### src/rtl/sdram_tgen_pkg.sv
// Shared definitions for the SDRAM traffic generator: FSM states, pattern modes
// and the data-pattern function used by both the write generator and the read checker.
package sdram_tgen_pkg;

  typedef enum logic [2:0] {
    ST_IDLE,
    ST_WRITE,
    ST_READ,
    ST_DRAIN,
    ST_DONE
  } tgen_state_e;

  localparam logic [1:0] PM_ADDR  = 2'd0;
  localparam logic [1:0] PM_NADDR = 2'd1;
  localparam logic [1:0] PM_CHECK = 2'd2;
  localparam logic [1:0] PM_SEED  = 2'd3;

  // Computed at a fixed wide width; callers truncate to their data width.
  localparam int PAT_W = 64;

  function automatic logic [PAT_W-1:0] pattern(input logic [1:0]       mode,
                                               input logic [PAT_W-1:0] a,
                                               input logic [7:0]       seed);
    case (mode)
      PM_ADDR:  pattern = a;
      PM_NADDR: pattern = ~a;
      PM_CHECK: pattern = a[0] ? 64'hAAAA_AAAA_AAAA_AAAA : 64'h5555_5555_5555_5555;
      default:  pattern = a ^ {8{seed}};
    endcase
  endfunction

endpackage

### src/rtl/sdram_tgen_checker.sv
// Read-back checker: regenerates the expected word for each return, counts mismatches
// (saturating). With SDRAM_TGEN_ERRLOG_EN it also captures the first failing address/data.
module sdram_tgen_checker
  import sdram_tgen_pkg::*;
#(
  parameter int ADDR_W    = 24,
  parameter int DATA_W    = 16,
  parameter int NUM_WORDS = 1024,
  parameter int BASE_ADDR = 0,
  parameter int ERR_W     = 16
) (
  input  logic              i_clk,
  input  logic              i_rst_n,
  input  logic              i_clr,
  input  logic              i_vld,
  input  logic [DATA_W-1:0] i_data,
  input  logic [1:0]        i_mode,
  input  logic [7:0]        i_seed,
  output logic [ERR_W-1:0]  o_err_cnt
`ifdef SDRAM_TGEN_ERRLOG_EN
  ,
  output logic [ADDR_W-1:0] o_first_err_addr,
  output logic [DATA_W-1:0] o_first_err_data
`endif
);

  localparam int IDX_W = $clog2(NUM_WORDS);
  localparam logic [ADDR_W-1:0] BASE = ADDR_W'(BASE_ADDR);

  logic [IDX_W-1:0]  r_chk_idx;
  logic [ERR_W-1:0]  r_err_cnt;
  logic [ADDR_W-1:0] w_exp_addr;
  logic [DATA_W-1:0] w_exp_data;
  logic              w_mis;

  // Returns arrive in issue order, so a simple return counter names the address.
  assign w_exp_addr = BASE + ADDR_W'(r_chk_idx);
  assign w_exp_data = DATA_W'(pattern(i_mode, PAT_W'(w_exp_addr), i_seed));
  assign w_mis      = i_vld && (i_data != w_exp_data);

  always_ff @(posedge i_clk) begin
    if (!i_rst_n || i_clr) begin
      r_chk_idx <= '0;
    end else if (i_vld) begin
      r_chk_idx <= r_chk_idx + 1'b1;
    end
  end

  always_ff @(posedge i_clk) begin
    if (!i_rst_n || i_clr) begin
      r_err_cnt <= '0;
    end else if (w_mis && (r_err_cnt != '1)) begin
      r_err_cnt <= r_err_cnt + 1'b1;
    end
  end

  assign o_err_cnt = r_err_cnt;

`ifdef SDRAM_TGEN_ERRLOG_EN
  logic              r_err_seen;
  logic [ADDR_W-1:0] r_first_addr;
  logic [DATA_W-1:0] r_first_data;

  // Separate flag so capture stays frozen even if the counter saturates or wraps.
  always_ff @(posedge i_clk) begin
    if (!i_rst_n || i_clr) begin
      r_err_seen   <= 1'b0;
      r_first_addr <= '0;
      r_first_data <= '0;
    end else if (w_mis && !r_err_seen) begin
      r_err_seen   <= 1'b1;
      r_first_addr <= w_exp_addr;
      r_first_data <= i_data;
    end
  end

  assign o_first_err_addr = r_first_addr;
  assign o_first_err_data = r_first_data;
`endif

endmodule

### src/rtl/sdram_traffic_gen.sv
// SDRAM exerciser: on a button edge writes NUM_WORDS pattern words from BASE_ADDR, reads
// them back in order and reports pass/fail. Optional SDRAM_TGEN_ERRLOG_EN adds first-error ports.
module sdram_traffic_gen
  import sdram_tgen_pkg::*;
#(
  parameter int ADDR_W    = 24,
  parameter int DATA_W    = 16,
  parameter int NUM_WORDS = 1024,
  parameter int BASE_ADDR = 0,
  parameter int MAX_OUTST = 4,
  parameter int ERR_W     = 16
) (
  input  logic              CLOCK_100,
  input  logic              rst_n,
  input  logic              button,
  input  logic [1:0]        pat_mode,
  output logic              cmd_valid,
  input  logic              cmd_ready,
  output logic              cmd_we,
  output logic [ADDR_W-1:0] cmd_addr,
  output logic [DATA_W-1:0] cmd_wdata,
  input  logic              rd_valid,
  input  logic [DATA_W-1:0] rd_data,
  output logic              busy,
  output logic              done,
  output logic              pass,
  output logic [ERR_W-1:0]  err_cnt,
  output logic [7:0]        led
`ifdef SDRAM_TGEN_ERRLOG_EN
  ,
  output logic [ADDR_W-1:0] first_err_addr,
  output logic [DATA_W-1:0] first_err_data
`endif
);

  localparam int IDX_W = $clog2(NUM_WORDS);
  localparam logic [IDX_W-1:0]  LAST_IDX = IDX_W'(NUM_WORDS - 1);
  localparam logic [ADDR_W-1:0] BASE     = ADDR_W'(BASE_ADDR);
  localparam logic [3:0]        MAX_O    = 4'(MAX_OUTST);

  tgen_state_e r_state, w_nxt;

  logic              r_btn_q;
  logic [1:0]        r_mode;
  logic [7:0]        r_seed;
  logic [IDX_W-1:0]  r_wr_idx;
  logic [IDX_W-1:0]  r_rd_idx;
  logic [3:0]        r_outst;
  logic              r_drain_last;
  logic              r_done;
  logic              r_pass;

  logic              w_start;
  logic              w_go;
  logic              w_wr_hs;
  logic              w_rd_hs;
  logic              w_ret;
  logic              w_rd_room;
  logic [ADDR_W-1:0] w_wr_addr;
  logic [ADDR_W-1:0] w_rd_addr;
  logic [DATA_W-1:0] w_wr_data;
  logic [ERR_W-1:0]  w_err_cnt;

  assign w_start   = button && !r_btn_q;
  assign w_go      = w_start && ((r_state == ST_IDLE) || (r_state == ST_DONE));
  assign w_rd_room = (r_outst < MAX_O);
  assign w_wr_hs   = (r_state == ST_WRITE) && cmd_ready;
  assign w_rd_hs   = (r_state == ST_READ) && w_rd_room && cmd_ready;
  // Returns only count while a read is actually pending; stray ones are dropped.
  assign w_ret     = rd_valid && (r_outst != '0) &&
                     ((r_state == ST_READ) || (r_state == ST_DRAIN));

  assign w_wr_addr = BASE + ADDR_W'(r_wr_idx);
  assign w_rd_addr = BASE + ADDR_W'(r_rd_idx);
  assign w_wr_data = DATA_W'(pattern(r_mode, PAT_W'(w_wr_addr), r_seed));

  always_ff @(posedge CLOCK_100) begin
    if (!rst_n) r_state <= ST_IDLE;
    else        r_state <= w_nxt;
  end

  always_comb begin
    w_nxt     = r_state;
    cmd_valid = 1'b0;
    cmd_we    = 1'b0;
    cmd_addr  = '0;
    cmd_wdata = '0;
    case (r_state)
      ST_IDLE, ST_DONE: begin
        if (w_go) w_nxt = ST_WRITE;
      end
      ST_WRITE: begin
        cmd_valid = 1'b1;
        cmd_we    = 1'b1;
        cmd_addr  = w_wr_addr;
        cmd_wdata = w_wr_data;
        if (cmd_ready && (r_wr_idx == LAST_IDX)) w_nxt = ST_READ;
      end
      ST_READ: begin
        cmd_valid = w_rd_room;
        cmd_addr  = w_rd_addr;
        if (w_rd_hs && (r_rd_idx == LAST_IDX)) w_nxt = ST_DRAIN;
      end
      ST_DRAIN: begin
        if (r_drain_last) w_nxt = ST_DONE;
      end
      default: w_nxt = ST_IDLE;
    endcase
  end

  always_ff @(posedge CLOCK_100) begin
    if (!rst_n) begin
      r_btn_q <= 1'b0;
      r_mode  <= PM_ADDR;
    end else begin
      r_btn_q <= button;
      if (w_go) r_mode <= pat_mode;
    end
  end

  always_ff @(posedge CLOCK_100) begin
    if (!rst_n || w_go) begin
      r_wr_idx <= '0;
      r_rd_idx <= '0;
    end else begin
      if (w_wr_hs) r_wr_idx <= r_wr_idx + 1'b1;
      if (w_rd_hs) r_rd_idx <= r_rd_idx + 1'b1;
    end
  end

  always_ff @(posedge CLOCK_100) begin
    if (!rst_n || w_go) begin
      r_outst <= '0;
    end else begin
      case ({w_rd_hs, w_ret})
        2'b10:   r_outst <= r_outst + 1'b1;
        2'b01:   r_outst <= r_outst - 1'b1;
        default: r_outst <= r_outst;
      endcase
    end
  end

  // One extra cycle after the last return lets the registered compare land in err_cnt.
  always_ff @(posedge CLOCK_100) begin
    if (!rst_n) r_drain_last <= 1'b0;
    else        r_drain_last <= (r_state == ST_DRAIN) && (r_outst == '0) && !r_drain_last;
  end

  always_ff @(posedge CLOCK_100) begin
    if (!rst_n) begin
      r_done <= 1'b0;
      r_pass <= 1'b0;
      r_seed <= '0;
    end else if (w_go) begin
      r_done <= 1'b0;
      r_pass <= 1'b0;
    end else if ((r_state == ST_DRAIN) && r_drain_last) begin
      r_done <= 1'b1;
      r_pass <= (w_err_cnt == '0);
      r_seed <= r_seed + 1'b1;
    end
  end

  sdram_tgen_checker #(
    .ADDR_W   (ADDR_W),
    .DATA_W   (DATA_W),
    .NUM_WORDS(NUM_WORDS),
    .BASE_ADDR(BASE_ADDR),
    .ERR_W    (ERR_W)
  ) u_checker (
    .i_clk           (CLOCK_100),
    .i_rst_n         (rst_n),
    .i_clr           (w_go),
    .i_vld           (w_ret),
    .i_data          (rd_data),
    .i_mode          (r_mode),
    .i_seed          (r_seed),
    .o_err_cnt       (w_err_cnt)
`ifdef SDRAM_TGEN_ERRLOG_EN
    ,
    .o_first_err_addr(first_err_addr),
    .o_first_err_data(first_err_data)
`endif
  );

  assign busy    = (r_state == ST_WRITE) || (r_state == ST_READ) || (r_state == ST_DRAIN);
  assign done    = r_done;
  assign pass    = r_pass;
  assign err_cnt = w_err_cnt;
  assign led     = {r_pass, r_done, busy, (w_err_cnt != '0), r_seed[3:0]};

endmodule

### config.mk
export PLATFORM = ihp-sg13g2
export DESIGN_NAME = sdram_traffic_gen
export DESIGN_NICKNAME = d
export VERILOG_FILES = /design/src/rtl/sdram_tgen_pkg.sv /design/src/rtl/sdram_tgen_checker.sv /design/src/rtl/sdram_traffic_gen.sv
export SDC_FILE = /design/constraint.sdc
export NUM_CORES = 1
export LEC_CHECK = 0
export ABC_AREA = 1
export BUFFER_PORTS_ARGS = -buffer_cell sg13g2_buf_4
export CORE_MARGIN = 20
export CORE_UTILIZATION = 57
export DETAILED_ROUTE_END_ITERATION = 10
export GPL_TIMING_DRIVEN = 0
export PLACE_DENSITY_LB_ADDON = 0.15
export SLEW_MARGIN = 30
export SYNTH_ARGS = -nofsm -noshare
export SYNTH_HDL_FRONTEND = slang
export SYNTH_SLANG_ARGS = --single-unit
### constraint.sdc
create_clock -name CLOCK_100 -period 2 [get_ports CLOCK_100]
set_input_delay 0.3 -clock CLOCK_100 [delete_from_list [all_inputs] [get_ports CLOCK_100]]
set_output_delay 0.3 -clock CLOCK_100 [all_outputs]
set_load 0.05 [all_outputs]
# After elaboration in Yosys (flattened, before gate mapping)
# Index checks and enable logic that the tools add are counted.
# op_classes
reduce_logical	33
eq_ne	16
muxes	14
n_addsub	7
magnitude_cmp	1
n_bitwise	6
# op_table
operator	n
case mux 16 bit (3 select lines)	2
2-to-1 mux 16 bit	3
inverter 10 -> 16 bit	2
bitwise XOR 10 x 16 -> 16 bit	2
adder 10 x 1 -> 10 bit (second input constant)	3
equality test 10 bit (second input constant)	2
case mux 10 bit (2 select lines)	1
adder 16 x 1 -> 16 bit (second input constant)	1
zero test 16 bit	1
!= test 16 bit	1
!= test 16 bit (second input constant)	1
nonzero test 16 bit	1
logical AND 1 bit	14
2-to-1 mux 3 bit	4
case mux 3 bit (4 select lines)	1
adder 8 x 1 -> 8 bit (second input constant)	1
case mux 4 bit (2 select lines)	1
equality test 3 x 2 -> 1 bit (second input constant)	2
!= test 2 x 1 -> 1 bit (second input constant)	3
logical OR 1 bit	5
adder 4 x 1 -> 4 bit (second input constant)	1
equality test 2 x 1 -> 1 bit (second input constant)	2
equality test 2 bit (second input constant)	2
zero test 4 bit	1
16 further kinds	20
# totals
ff_bits	67
output_inout_bits	69

# Depth between registers and ports, before layout
# Gate-level depths: netlist of the first run.
# depth
depth_word	6
depth_mapped	17

# Cells and area by module
# Synthesis of the first run repeated with hierarchy kept, for this count alone.
# hier_totals
cells_unflattened	679
area_unflattened_um2	8222.9
# modules_own_cells
mod	instances	area_each_um2	cells_each
sdram_traffic_gen	1	4557.8	357
sdram_tgen_checker	1	3665.1	322

# Least setup slack after synthesis of the first run
# OpenSTA, ideal clock, no wires.
# synth_path
path_type	reg-to-reg
from	reg u_checker.r_err_cnt[0], in the netlist u_checker.o_err_cnt[0]
to	reg u_checker.r_err_cnt[9], in the netlist u_checker.o_err_cnt[9]
period_less_slack_ps	1743
required_time_ps	1879
setup_ps	121
stages_incl_launch_ff	12
setup_slack_ps	257
arrival_ps	1622
cell_sequence	dfrbpq_1 nand2_2 nor3_2 nand4_1 nor3_2 nand4_1 nor3_2 nand3_1 buf_4 buf_8 a21oi_1 nor2_2
# synth_between
elab_chain_len	2
elab_cells_between_ends	3
# synth_rtl
element	line_no	text
start, declared	sdram_tgen_checker.sv:31	logic [ERR_W-1:0] r_err_cnt;
start signal, assigned	sdram_tgen_checker.sv:53	r_err_cnt <= r_err_cnt + 1'b1;
parallel branches: the longest is 2 deep, another holds adder 16 x 1 -> 16 bit	--	
# Several ways; the timed one is not identified.
# A chain may end at the register's enable or synchronous reset.

# Worst setup path after layout of the first run
# layout_path
from	reg r_mode[1]
to	out cmd_wdata[3]
# layout_between
elab_chain_len	3
elab_cells_between_ends	5
# layout_rtl
element	line_no	text
start, declared	sdram_traffic_gen.sv:44	logic [1:0] r_mode;
start signal, assigned	sdram_traffic_gen.sv:117	if (w_go) r_mode <= pat_mode;
equality test 2 bit (tied with other cells)	sdram_tgen_pkg.sv:24	case (mode)
case mux 16 bit (3 select lines) *	sdram_tgen_pkg.sv:24	
2-to-1 mux 16 bit *	sdram_traffic_gen.sv:88	case (r_state)
end, declared	sdram_traffic_gen.sv:21	output logic [DATA_W-1:0] cmd_wdata,
# Every way passes the cells marked *; elsewhere a longest branch is shown, timed or not.

==> flow_summary.ini, run 1 <==
[finish]
layout.cells.non_filler = 827
num-nets-final = 839
drive_above_1_share = 0.207
n_antenna_cell = 0
syn_to_final_growth_pct = 30.9

[timing]
period_share = 0.945
drv_slew = 0
report.final.hold_viol_count = 0
max_freq_ghz = 0.529
min_period_ps = 1890
slew_headroom = 0.894
timing.hold.ws_ps = 112
worstMarginPinSlew_ps = 266
clock-skew-final_ps = 4.81
drv_fanout = 1
setup_viol = 0

[floorplan]
start_util = 0.592
die_h_um = 157
design.core.area_um2 = 13300
tap_cells = 0
num_rows = 30
design.die.area_um2 = 24800
ioPinCount = 92
die_x_um = 157

[worst_setup_path]
path_max_fanout = 8
required_ps = 1700
arrival_ps = 1590
crit_path_frequent_cell = buf_2
max_stage_delay_ps = 190
cp_cell_sequence = buf_2 > buf_2 > nand2_2 > buf_2 > nor2_2 > inv_2 > a21oi_1 > o21ai_1 > o21ai_1 > buf_4
cp-startpoint = r_mode[1]$_SDFFE_PN0P_
cp-start-kind = flop
r2r_start = u_checker.o_err_cnt[1]$_SDFFE_PP0P_
crit_buf_inv = 5
cp-end-kind = output port
critPathKind = flop to output port
critPathTopFamily = buffers and inverters
critPathSlowestCell = dfrbpq_1

[grt]
grt_pass1_vias = 4187
grt_pass1_wl_mm = 26.5
grt_max_degree = 17
overflow = 0
antenna_found_initial = 0
track_usage = 0.0948

[synthesis]
synth.area.top_cells = dfrbpq_1, nand2_1, nor2_1
synth_top_area_share = 0.418
synth_most_common_cell = inv_1
syn_area_per_cell_um2 = 12.8
synth_area_um2 = 7860
synth_cell_types = 29
synth_cells = 612
synthTopCellsByCount = inv_1, nand2_1, nor2_1
yosysSeqAreaShare = 0.418
yosysTopAreaCell = dfrbpq_1
yosys_warnings = 1
synth_flop_cell = dfrbpq_1
ys_ff_latch = 67

[hold_path]
min_from = button
hold_path_class = primary input to flop

[power]
irDropWorstVdd_mv = 5.84
p_leak_nw = 249
power_mw = 3.95
power.density_nw_per_um2 = 384

[place]
dp_cells = 779
place_hpwl_mm = 14.1
port_buffers = 76
place_congestion = 0.495

[clock_network]
cts_num_sinks = 67
clkTransAtPathRegs_ps = 30
cts_made_buffers = 17
clock_latency_ps = 330
clockBufferDepth = 2
cts_tree = built
h-tree-depth = 4
cts-root-buf = buf_4
cts_hold_buf = 0

[status]
violations = max-fanout violations
status = complete, but fails checks

[drt]
drt_iter0_markers = 247
vias = 4349
viasPerCell = 5.26
routed_wl_mm = 17.5
ant_nets = 0
wl_per_cell_um = 21.2
drc_errors = 0
first_pass_iters = 4

[run]
drv_cap = 0
what timing repair did:
item,4_1_cts,5_1_grt
pin swaps,2,8
setup endpoints to repair,8,19
setup buffers,3,15
gates resized for setup,6,14
gates cloned,0,0
state kept, by name, summed over array words and instances, names as in the netlist:
name                 flops
r_drain_last             1
r_wr_idx                10
r_state                  3
r_outst                  4
r_btn_q                  1
r_rd_idx                10
u_checker.o_err_cnt     16
r_seed                   8
u_checker.r_chk_idx     10
r_mode                   2
pass                     1
done                     1
per-layer routing:
| layer | up-vias | global-route usage | routed length, um |
|---|---|---|---|
| Metal1 | 2312 | - | - |
| Metal2 | 1921 | 0.250 | 9820 |
| Metal3 | 116 | 0.139 | 7010 |
| Metal4 | 0 | 0.00356 | 688 |
| Metal5 | - | 0 | 0 |
worst register-to-register path, stage by stage, from the launching register on:
cell      delay, ps
dfrbpq_2        210
nand2_2         100
nor3_2          170
nand4_1         140
buf_2           110
nor3_2          100
nand4_1         120
buf_2           120
nor3_2          110
nand3_1         100
buf_4           120
buf_8            80
buf_2           110
nand3_1          60
nand2_2          50
nor2_2           50
cell type report:
cell class / instances / area [um2]
Buffer: 37 / 332
Clock buffer: 17 / 392
Clock inverter: 13 / 70.8
Fill cell: 619 / 3000
Inverter: 97 / 550
Multi-Input combinational cell: 409 / 3730
Sequential cell: 67 / 3290
Tie cell: 81 / 588
Timing Repair Buffer: 106 / 1340
cells in the final DEF (no fill, tap or decap):
| cell type | netlist | routed |
|---|---|---|
| buf_2 | 1 | 11 |
| nor2_2 | 12 | 17 |
| inv_2 | 5 | 6 |
| tiehi | 1 | 67 |
| nor2b_1 | 3 | 3 |
| or2_2 | 1 | 1 |
| nand3b_1 | 2 | 2 |
| o21ai_1 | 42 | 42 |
| nor2_1 | 84 | 79 |
| inv_4 | 2 | 2 |
| nand2_2 | 14 | 17 |
| nand2b_1 | 5 | 5 |
| inv_1 | 90 | 102 |
| nor4_1 | 5 | 5 |
| buf_1 | 30 | 50 |
| nor3_2 | 9 | 9 |
| dfrbpq_2 | 0 | 2 |
| buf_8 | 2 | 18 |
| tielo | 1 | 14 |
| dfrbpq_1 | 67 | 65 |
| nor3_1 | 45 | 45 |
| nand3_1 | 19 | 19 |
| nand2_1 | 85 | 82 |
| xor2_1 | 5 | 5 |
| and2_1 | 2 | 2 |
| buf_4 | 4 | 81 |
| a21oi_1 | 49 | 46 |
| nand4_1 | 7 | 7 |
| xnor2_1 | 16 | 16 |
| a21oi_2 | 4 | 7 |
cell families after synthesis:
group           synth area share
flops                      0.418
compound gates             0.112
simple gates               0.317
xor+xnor                  0.0388
other cells              0.00185
buf+inv                    0.112
worst paths after layout:
path / endpoint / slack, ps / cells after the start
max reg2reg: u_checker.o_err_cnt[9]$_SDFFE_PP0P_ / 120 / 15
min: r_btn_q$_SDFF_PN0_ / 110 / 3
max: cmd_wdata[3] / 110 / 10
min reg2reg: r_outst[3]$_SDFFE_PP0P_ / 290 / 2
where the power goes:
group	switching (mW)	internal (mW)
Combinational	0.677	0.335
Clock	0.412	0.622
Sequential	0.0274	1.87
per-stage QoR:
step	worst slack, ps	utilization	area [um2]	TNS [ps]
2_1_floorplan	257	-	8430	0
3_3_place_gp	203	0.718	9540	0
3_5_place_dp	-175	0.725	9620	-935
4_1_cts	4.48	0.763	10100	0
5_1_grt	-61.2	0.774	10300	-332
6_report	111	0.774	10300	0
No activity file was read; power rests on OpenSTA's default activity.
==> run 2: changes to the inputs <==
--- a/config.mk
+++ b/config.mk
@@ -5,10 +5,9 @@
 export SDC_FILE = /design/constraint.sdc
 export NUM_CORES = 1
 export LEC_CHECK = 0
-export ABC_AREA = 1
 export BUFFER_PORTS_ARGS = -buffer_cell sg13g2_buf_4
 export CORE_MARGIN = 20
-export CORE_UTILIZATION = 57
+export CORE_UTILIZATION = 58
 export DETAILED_ROUTE_END_ITERATION = 10
 export GPL_TIMING_DRIVEN = 0
 export PLACE_DENSITY_LB_ADDON = 0.15
==> run 2 against run 1 <==
Effect of this change:
- the run still ends with max-fanout violations unresolved
- clock skew increased by 3.0 ps
- combinational power decreased by 64%
- hold slack improved by 22 ps
- largest cell class unchanged
- first-iteration DRC count increased by 98%
- highest routed layer is now Metal5
==> flow_summary.ini, run 2 <==
[grt]
grt_pass1_vias = 4713
track_usage = 0.105
overflow = 0
grt_max_degree = 17
grt_pass1_wl_mm = 31.5
antenna_found_initial = 0

[clock_network]
cts_made_buffers = 17
cts_num_sinks = 67
clock_latency_ps = 340
cts_tree = built
h-tree-depth = 4
cts-root-buf = buf_4
cts_hold_buf = 0
clockBufferDepth = 2
clkTransAtPathRegs_ps = 30

[finish]
design_area_um2 = 11400
layout_commonest_cell = buf_4
drive_above_1_share = 0.193
syn_to_final_growth_pct = 30.7
num-nets-final = 837
n_antenna_cell = 0
final_cell_mix = buf_4, nor2_1, buf_1, tiehi, dfrbpq_1
fill_cells = 605
largest_register_ffs = 16
layout.cells.non_filler = 825

[timing]
clock-skew-final_ps = 7.79
drv_fanout = 1
worstMarginPinSlew_ps = 397
layout_setup_ws_ps = 37.7
drv_slew = 0
setup_viol = 0
slew_headroom = 0.842
rsz0062_at_grt = true
report.final.hold_viol_count = 0
min_period_ps = 1960
period_share = 0.981
max_freq_ghz = 0.510

[power]
p_leak_nw = 264
irDropWorstVdd_mv = 4.12
power.density_nw_per_um2 = 282

[place]
place_hpwl_mm = 16.0
dpl_worst_slack_ps = -482
port_buffers = 76
placed_area_um2 = 10600
place_congestion = 0.549
dp_cells = 784

[floorplan]
design.core.area_um2 = 14300
die_x_um = 162
design.die.area_um2 = 26400
die_h_um = 162
num_rows = 31
tap_cells = 0
ioPinCount = 92
start_util = 0.608

[drt]
vias = 4911
drt_iter0_markers = 488
wl_per_cell_um = 25.3
ant_nets = 0
first_pass_iters = 4
viasPerCell = 5.95
drc_errors = 0
routed_wl_mm = 20.8

[worst_setup_path]
path_max_fanout = 8
crit_path_frequent_cell = buf_8
max_stage_delay_ps = 250
crit_buf_inv = 5
arrival_ps = 2150
cp-start-kind = flop
regToRegSetupSlack_ps = 40
critPathTopFamily = simple AND/OR/NAND/NOR gates
cp_cell_sequence = nor2b_1 > buf_2 > buf_1 > o21ai_1 > xnor2_1 > nor4_2 > and4_1 > buf_8 > buf_4 > buf_8 > nand2_2 > a221oi_1
critPathSlowestCell = and4_1
critPathKind = flop to flop
cp-end-kind = flop
required_ps = 2190

[hold_path]
hold_path_class = primary input to flop

[synthesis]
yosys_warnings = 1
synth_most_common_cell = nor2_1
synth_flop_cell = dfrbpq_1
yosysTopAreaCell = dfrbpq_1
synth_top_area_share = 0.378
synthTopCellsByCount = nor2_1, dfrbpq_1, buf_1
synth_area_um2 = 8690
synth_cell_types = 40
syn_area_per_cell_um2 = 14.4
ys_ff_latch = 67
synth_cells = 603
synth.area.top_cells = dfrbpq_1, nor2_1, xnor2_1
yosysSeqAreaShare = 0.378

[status]
violations = max-fanout violations
status = complete, but fails checks

[run]
drv_cap = 0
run 2: cell types whose count changed after synthesis, moves of 12 or more:
| cell | previous run | this run |
|---|---|---|
| inv_1 | 90 | 27 |
| nand2_1 | 85 | 39 |
| nor3_1 | 45 | 12 |
| and2_1 | 2 | 26 |
| mux2_1 | 0 | 24 |
| o21ai_1 | 42 | 19 |
| xor2_1 | 5 | 26 |
| buf_1 | 30 | 47 |
| xnor2_1 | 16 | 31 |
| nor2b_1 | 3 | 17 |
| nand2_2 | 14 | 1 |
| a22oi_1 | 0 | 12 |
run 2: report_power, final:
| group | total, mW | switching (mW) | internal, mW |
|---|---|---|---|
| Clock | 1.02 | 0.396 | 0.622 |
| Sequential | 1.82 | 0.00240 | 1.82 |
| Combinational | 0.365 | 0.224 | 0.140 |
| Total | 3.20 | 0.623 | 2.58 |
run 2: area by class of cell:
class,instances,area [um2],share of cell area
multi-input combinational,441,4700,0.414
sequential,67,3290,0.289
clock inverter,13,70.8,0.00623
inverter,27,149,0.0131
clock buffer,17,392,0.0345
tie,81,588,0.0517
buffer,65,637,0.0561
timing repair buffer,114,1540,0.135
run 2: what timing repair did:
item,in CTS,in global routing
gates resized for setup,32,20
setup endpoints to repair,39,40
setup buffers,6,6
pin swaps,3,8
run 2: logic make-up after synthesis:
logic type | Yosys count | share of synthesized area
buffers and inverters | 93 | 0.0873
other | 2 | 0.00167
DFF | 67 | 0.378
and+or+nand+nor | 273 | 0.285
AOI/OAI and AO/OA | 86 | 0.101
xor gates and xnor gates | 57 | 0.0952
muxes | 25 | 0.0524
run 2: path summary, 6_finish.rpt:
check	start	endpoint	cells after the start
setup / recovery	r_mode[1]$_SDFFE_PN0P_	u_checker.o_err_cnt[8]$_SDFFE_PP0P_	12
hold / removal	button	r_btn_q$_SDFF_PN0_	2
setup reg to reg	r_mode[1]$_SDFFE_PN0P_	u_checker.o_err_cnt[8]$_SDFFE_PP0P_	12
hold reg to reg	r_outst[3]$_SDFFE_PP0P_	r_outst[3]$_SDFFE_PP0P_	2
run 2: layer usage:
metal | vias up | global-route usage | routed length [um]
Metal5 | - | 0 | 66
Metal4 | 10 | 0.00696 | 1520
Metal3 | 246 | 0.156 | 8430
Metal2 | 2236 | 0.272 | 10800
Metal1 | 2419 | - | -
run 2: through the flow:
stage / power, mW / hold WS [ps] / TNS, ps / utilization
after floorplan: 2.06 / 255 / 0 / -
after global placement: 2.14 / 270 / 0 / 0.726
after detailed placement: 2.16 / 292 / -5010 / 0.739
after CTS: 3.19 / 119 / -3.54 / 0.784
after global routing: 3.31 / 108 / -90.7 / 0.795
final: 3.20 / 134 / 0 / 0.795
==> run 3: changes to the inputs <==
--- a/config.mk
+++ b/config.mk
@@ -11,6 +11,7 @@
 export DETAILED_ROUTE_END_ITERATION = 10
 export GPL_TIMING_DRIVEN = 0
 export PLACE_DENSITY_LB_ADDON = 0.15
+export RECOVER_POWER = 100
 export SLEW_MARGIN = 30
 export SYNTH_ARGS = -nofsm -noshare
 export SYNTH_HDL_FRONTEND = slang
==> run 3 against run 2 <==
Effect of this change:
- the flow still finishes with violations (max-fanout violations)
- total power is 0.14% lower
- clock-buffer cell count stayed put
- maximum frequency is 0.37% higher
- cell area is 2.2% lower
- clock power hardly changed
==> flow_summary.ini, run 3 (same netlist as run 2, synthesis figures left out) <==
[timing]
max_freq_ghz = 0.512
drv_slew = 0
report.final.hold_viol_count = 0
slew_headroom = 0.846
rsz0062_at_grt = true
worstMarginPinSlew_ps = 387
clock-skew-final_ps = 6.71
layout_setup_ws_ps = 45.0
period_share = 0.978
drv_fanout = 1
setup_viol = 0
min_period_ps = 1960

[grt]
grt_pass1_vias = 4713
grt_pass1_wl_mm = 31.5
grt_max_degree = 17
antenna_found_initial = 0
track_usage = 0.105
overflow = 0

[drt]
dr_wl_metal4_mm = 1.52
drt-metal2-wl_mm = 10.8
vias = 4910
first_pass_iters = 5
drc_errors = 0
viasPerCell = 5.95
wl_per_cell_um = 25.2
ant_nets = 0
wl_metal3_mm = 8.51
routed_wl_mm = 20.8
drt_iter0_markers = 419

[power]
irDropWorstVdd_mv = 4.23
power.density_nw_per_um2 = 288
p_leak_nw = 269

[finish]
n_antenna_cell = 0
largest_register_ffs = 16
fin_util = 0.777
syn_to_final_growth_pct = 27.8
fill_cells = 638
final_cell_mix = buf_1, nor2_1, tiehi
layout_commonest_cell = buf_1
drive_above_1_share = 0.147
num-nets-final = 837

[place]
place_congestion = 0.549
dpl_worst_slack_ps = -482
port_buffers = 76
place_hpwl_mm = 16.0

[worst_setup_path]
r2r_start = r_mode[1]$_SDFFE_PN0P_
worst_r2r_endpoint = u_checker.o_err_cnt[8]$_SDFFE_PP0P_
ff2ff_path_depth = 12
arrival_ps = 2140
cp-start-kind = flop
cp-end-kind = flop
regToRegSetupSlack_ps = 40
required_ps = 2190
critPathKind = flop to flop
crit_end = u_checker.o_err_cnt[8]$_SDFFE_PP0P_
cp-startpoint = r_mode[1]$_SDFFE_PN0P_
path_max_fanout = 8

[clock_network]
h-tree-depth = 4
clockBufferDepth = 2
cts_tree = built
clock_latency_ps = 330
cts_made_buffers = 17
cts-root-buf = buf_4
cts_num_sinks = 67
cts_hold_buf = 0
clkTransAtPathRegs_ps = 30

[floorplan]
ioPinCount = 92
die_x_um = 162
start_util = 0.608
tap_cells = 0
die_h_um = 162
design.core.area_um2 = 14300
num_rows = 31
design.die.area_um2 = 26400

[hold_path]
hold_path_class = primary input to flop

[run]
drv_cap = 0

[status]
violations = max-fanout violations
status = complete, but fails checks
-- run 3: cell types whose count changed in the layout (fill, tap and decap cells not counted) --
cell | before | now
nand2b_1 | 11 | 12
nor2b_2 | 5 | 4
buf_4 | 86 | 53
buf_2 | 14 | 11
buf_1 | 67 | 103
nor2b_1 | 15 | 16
nand2b_2 | 1 | 0
-- run 3: routing by layer --
layer   vias to the layer above  share of wire  track usage
Metal1                     2419              -            -
Metal2                     2227           0.52        0.272
Metal5                        -        0.00048            0
Metal3                      262           0.41        0.156
Metal4                        2          0.073      0.00696
-- run 3: layout make-up --
cell class / count / area (um2) / share of cell area
Tie cell: 81 / 588 / 0.0529
Buffer: 65 / 631 / 0.0569
Clock buffer: 17 / 392 / 0.0353
Sequential cell: 67 / 3290 / 0.296
Clock inverter: 13 / 70.8 / 0.00637
Inverter: 27 / 149 / 0.0134
Timing Repair Buffer: 114 / 1300 / 0.117
Multi-Input combinational cell: 441 / 4690 / 0.422
-- run 3: power breakdown --
part | switching, mW | total [mW] | internal [mW]
clock network | 0.398 | 1.02 | 0.622
logic | 0.224 | 0.359 | 0.135
registers | 0.00236 | 1.82 | 1.82
total | 0.624 | 3.20 | 2.58
-- run 3: critical path, stage by stage, from the launching register on --
cell,delay [ps]
dfrbpq_2,220
nor2b_1,110
buf_2,90
buf_1,170
o21ai_1,110
xnor2_1,140
nor4_2,200
and4_1,260
buf_8,100
buf_4,100
buf_8,90
nand2_2,60
a221oi_1,160
-- run 3: how the worst min path moves through the flow --
| stage | slack [ps] | endpoint | cells after the start | start |
|---|---|---|---|---|
| 2_1_floorplan | 250 | r_outst[3]$_SDFFE_PP0P_ | 2 | r_outst[3]$_SDFFE_PP0P_ |
| 3_3_place_gp | 270 | r_outst[3]$_SDFFE_PP0P_ | 2 | r_outst[3]$_SDFFE_PP0P_ |
| 3_5_place_dp | 290 | r_outst[3]$_SDFFE_PP0P_ | 2 | r_outst[3]$_SDFFE_PP0P_ |
| 4_1_cts | 120 | r_btn_q$_SDFF_PN0_ | 2 | button |
| 5_1_grt | 110 | r_btn_q$_SDFF_PN0_ | 2 | button |
| 6_report | 140 | r_btn_q$_SDFF_PN0_ | 2 | button |
-- run 3: repair_timing --
action                                  in CTS  in global routing
setup buffers                                6                  6
endpoints found under the setup margin      39                 40
resized for setup                           32                 20
pin swaps                                    3                  8
cloned                                       0                  0
-- run 3: metrics by stage --
stage | instance area, um2 | instances | hold WS, ps | TNS, ps | power, mW
detailed placement | 10600 | 784 | 292 | -5010 | 2.16
CTS | 11200 | 820 | 119 | -3.54 | 3.19
global placement | 10400 | 758 | 270 | 0 | 2.14
global route | 11100 | 825 | 108 | -90.7 | 3.31
finish | 11100 | 825 | 135 | 0 | 3.20
floorplan | 9260 | 682 | 255 | 0 | 2.06
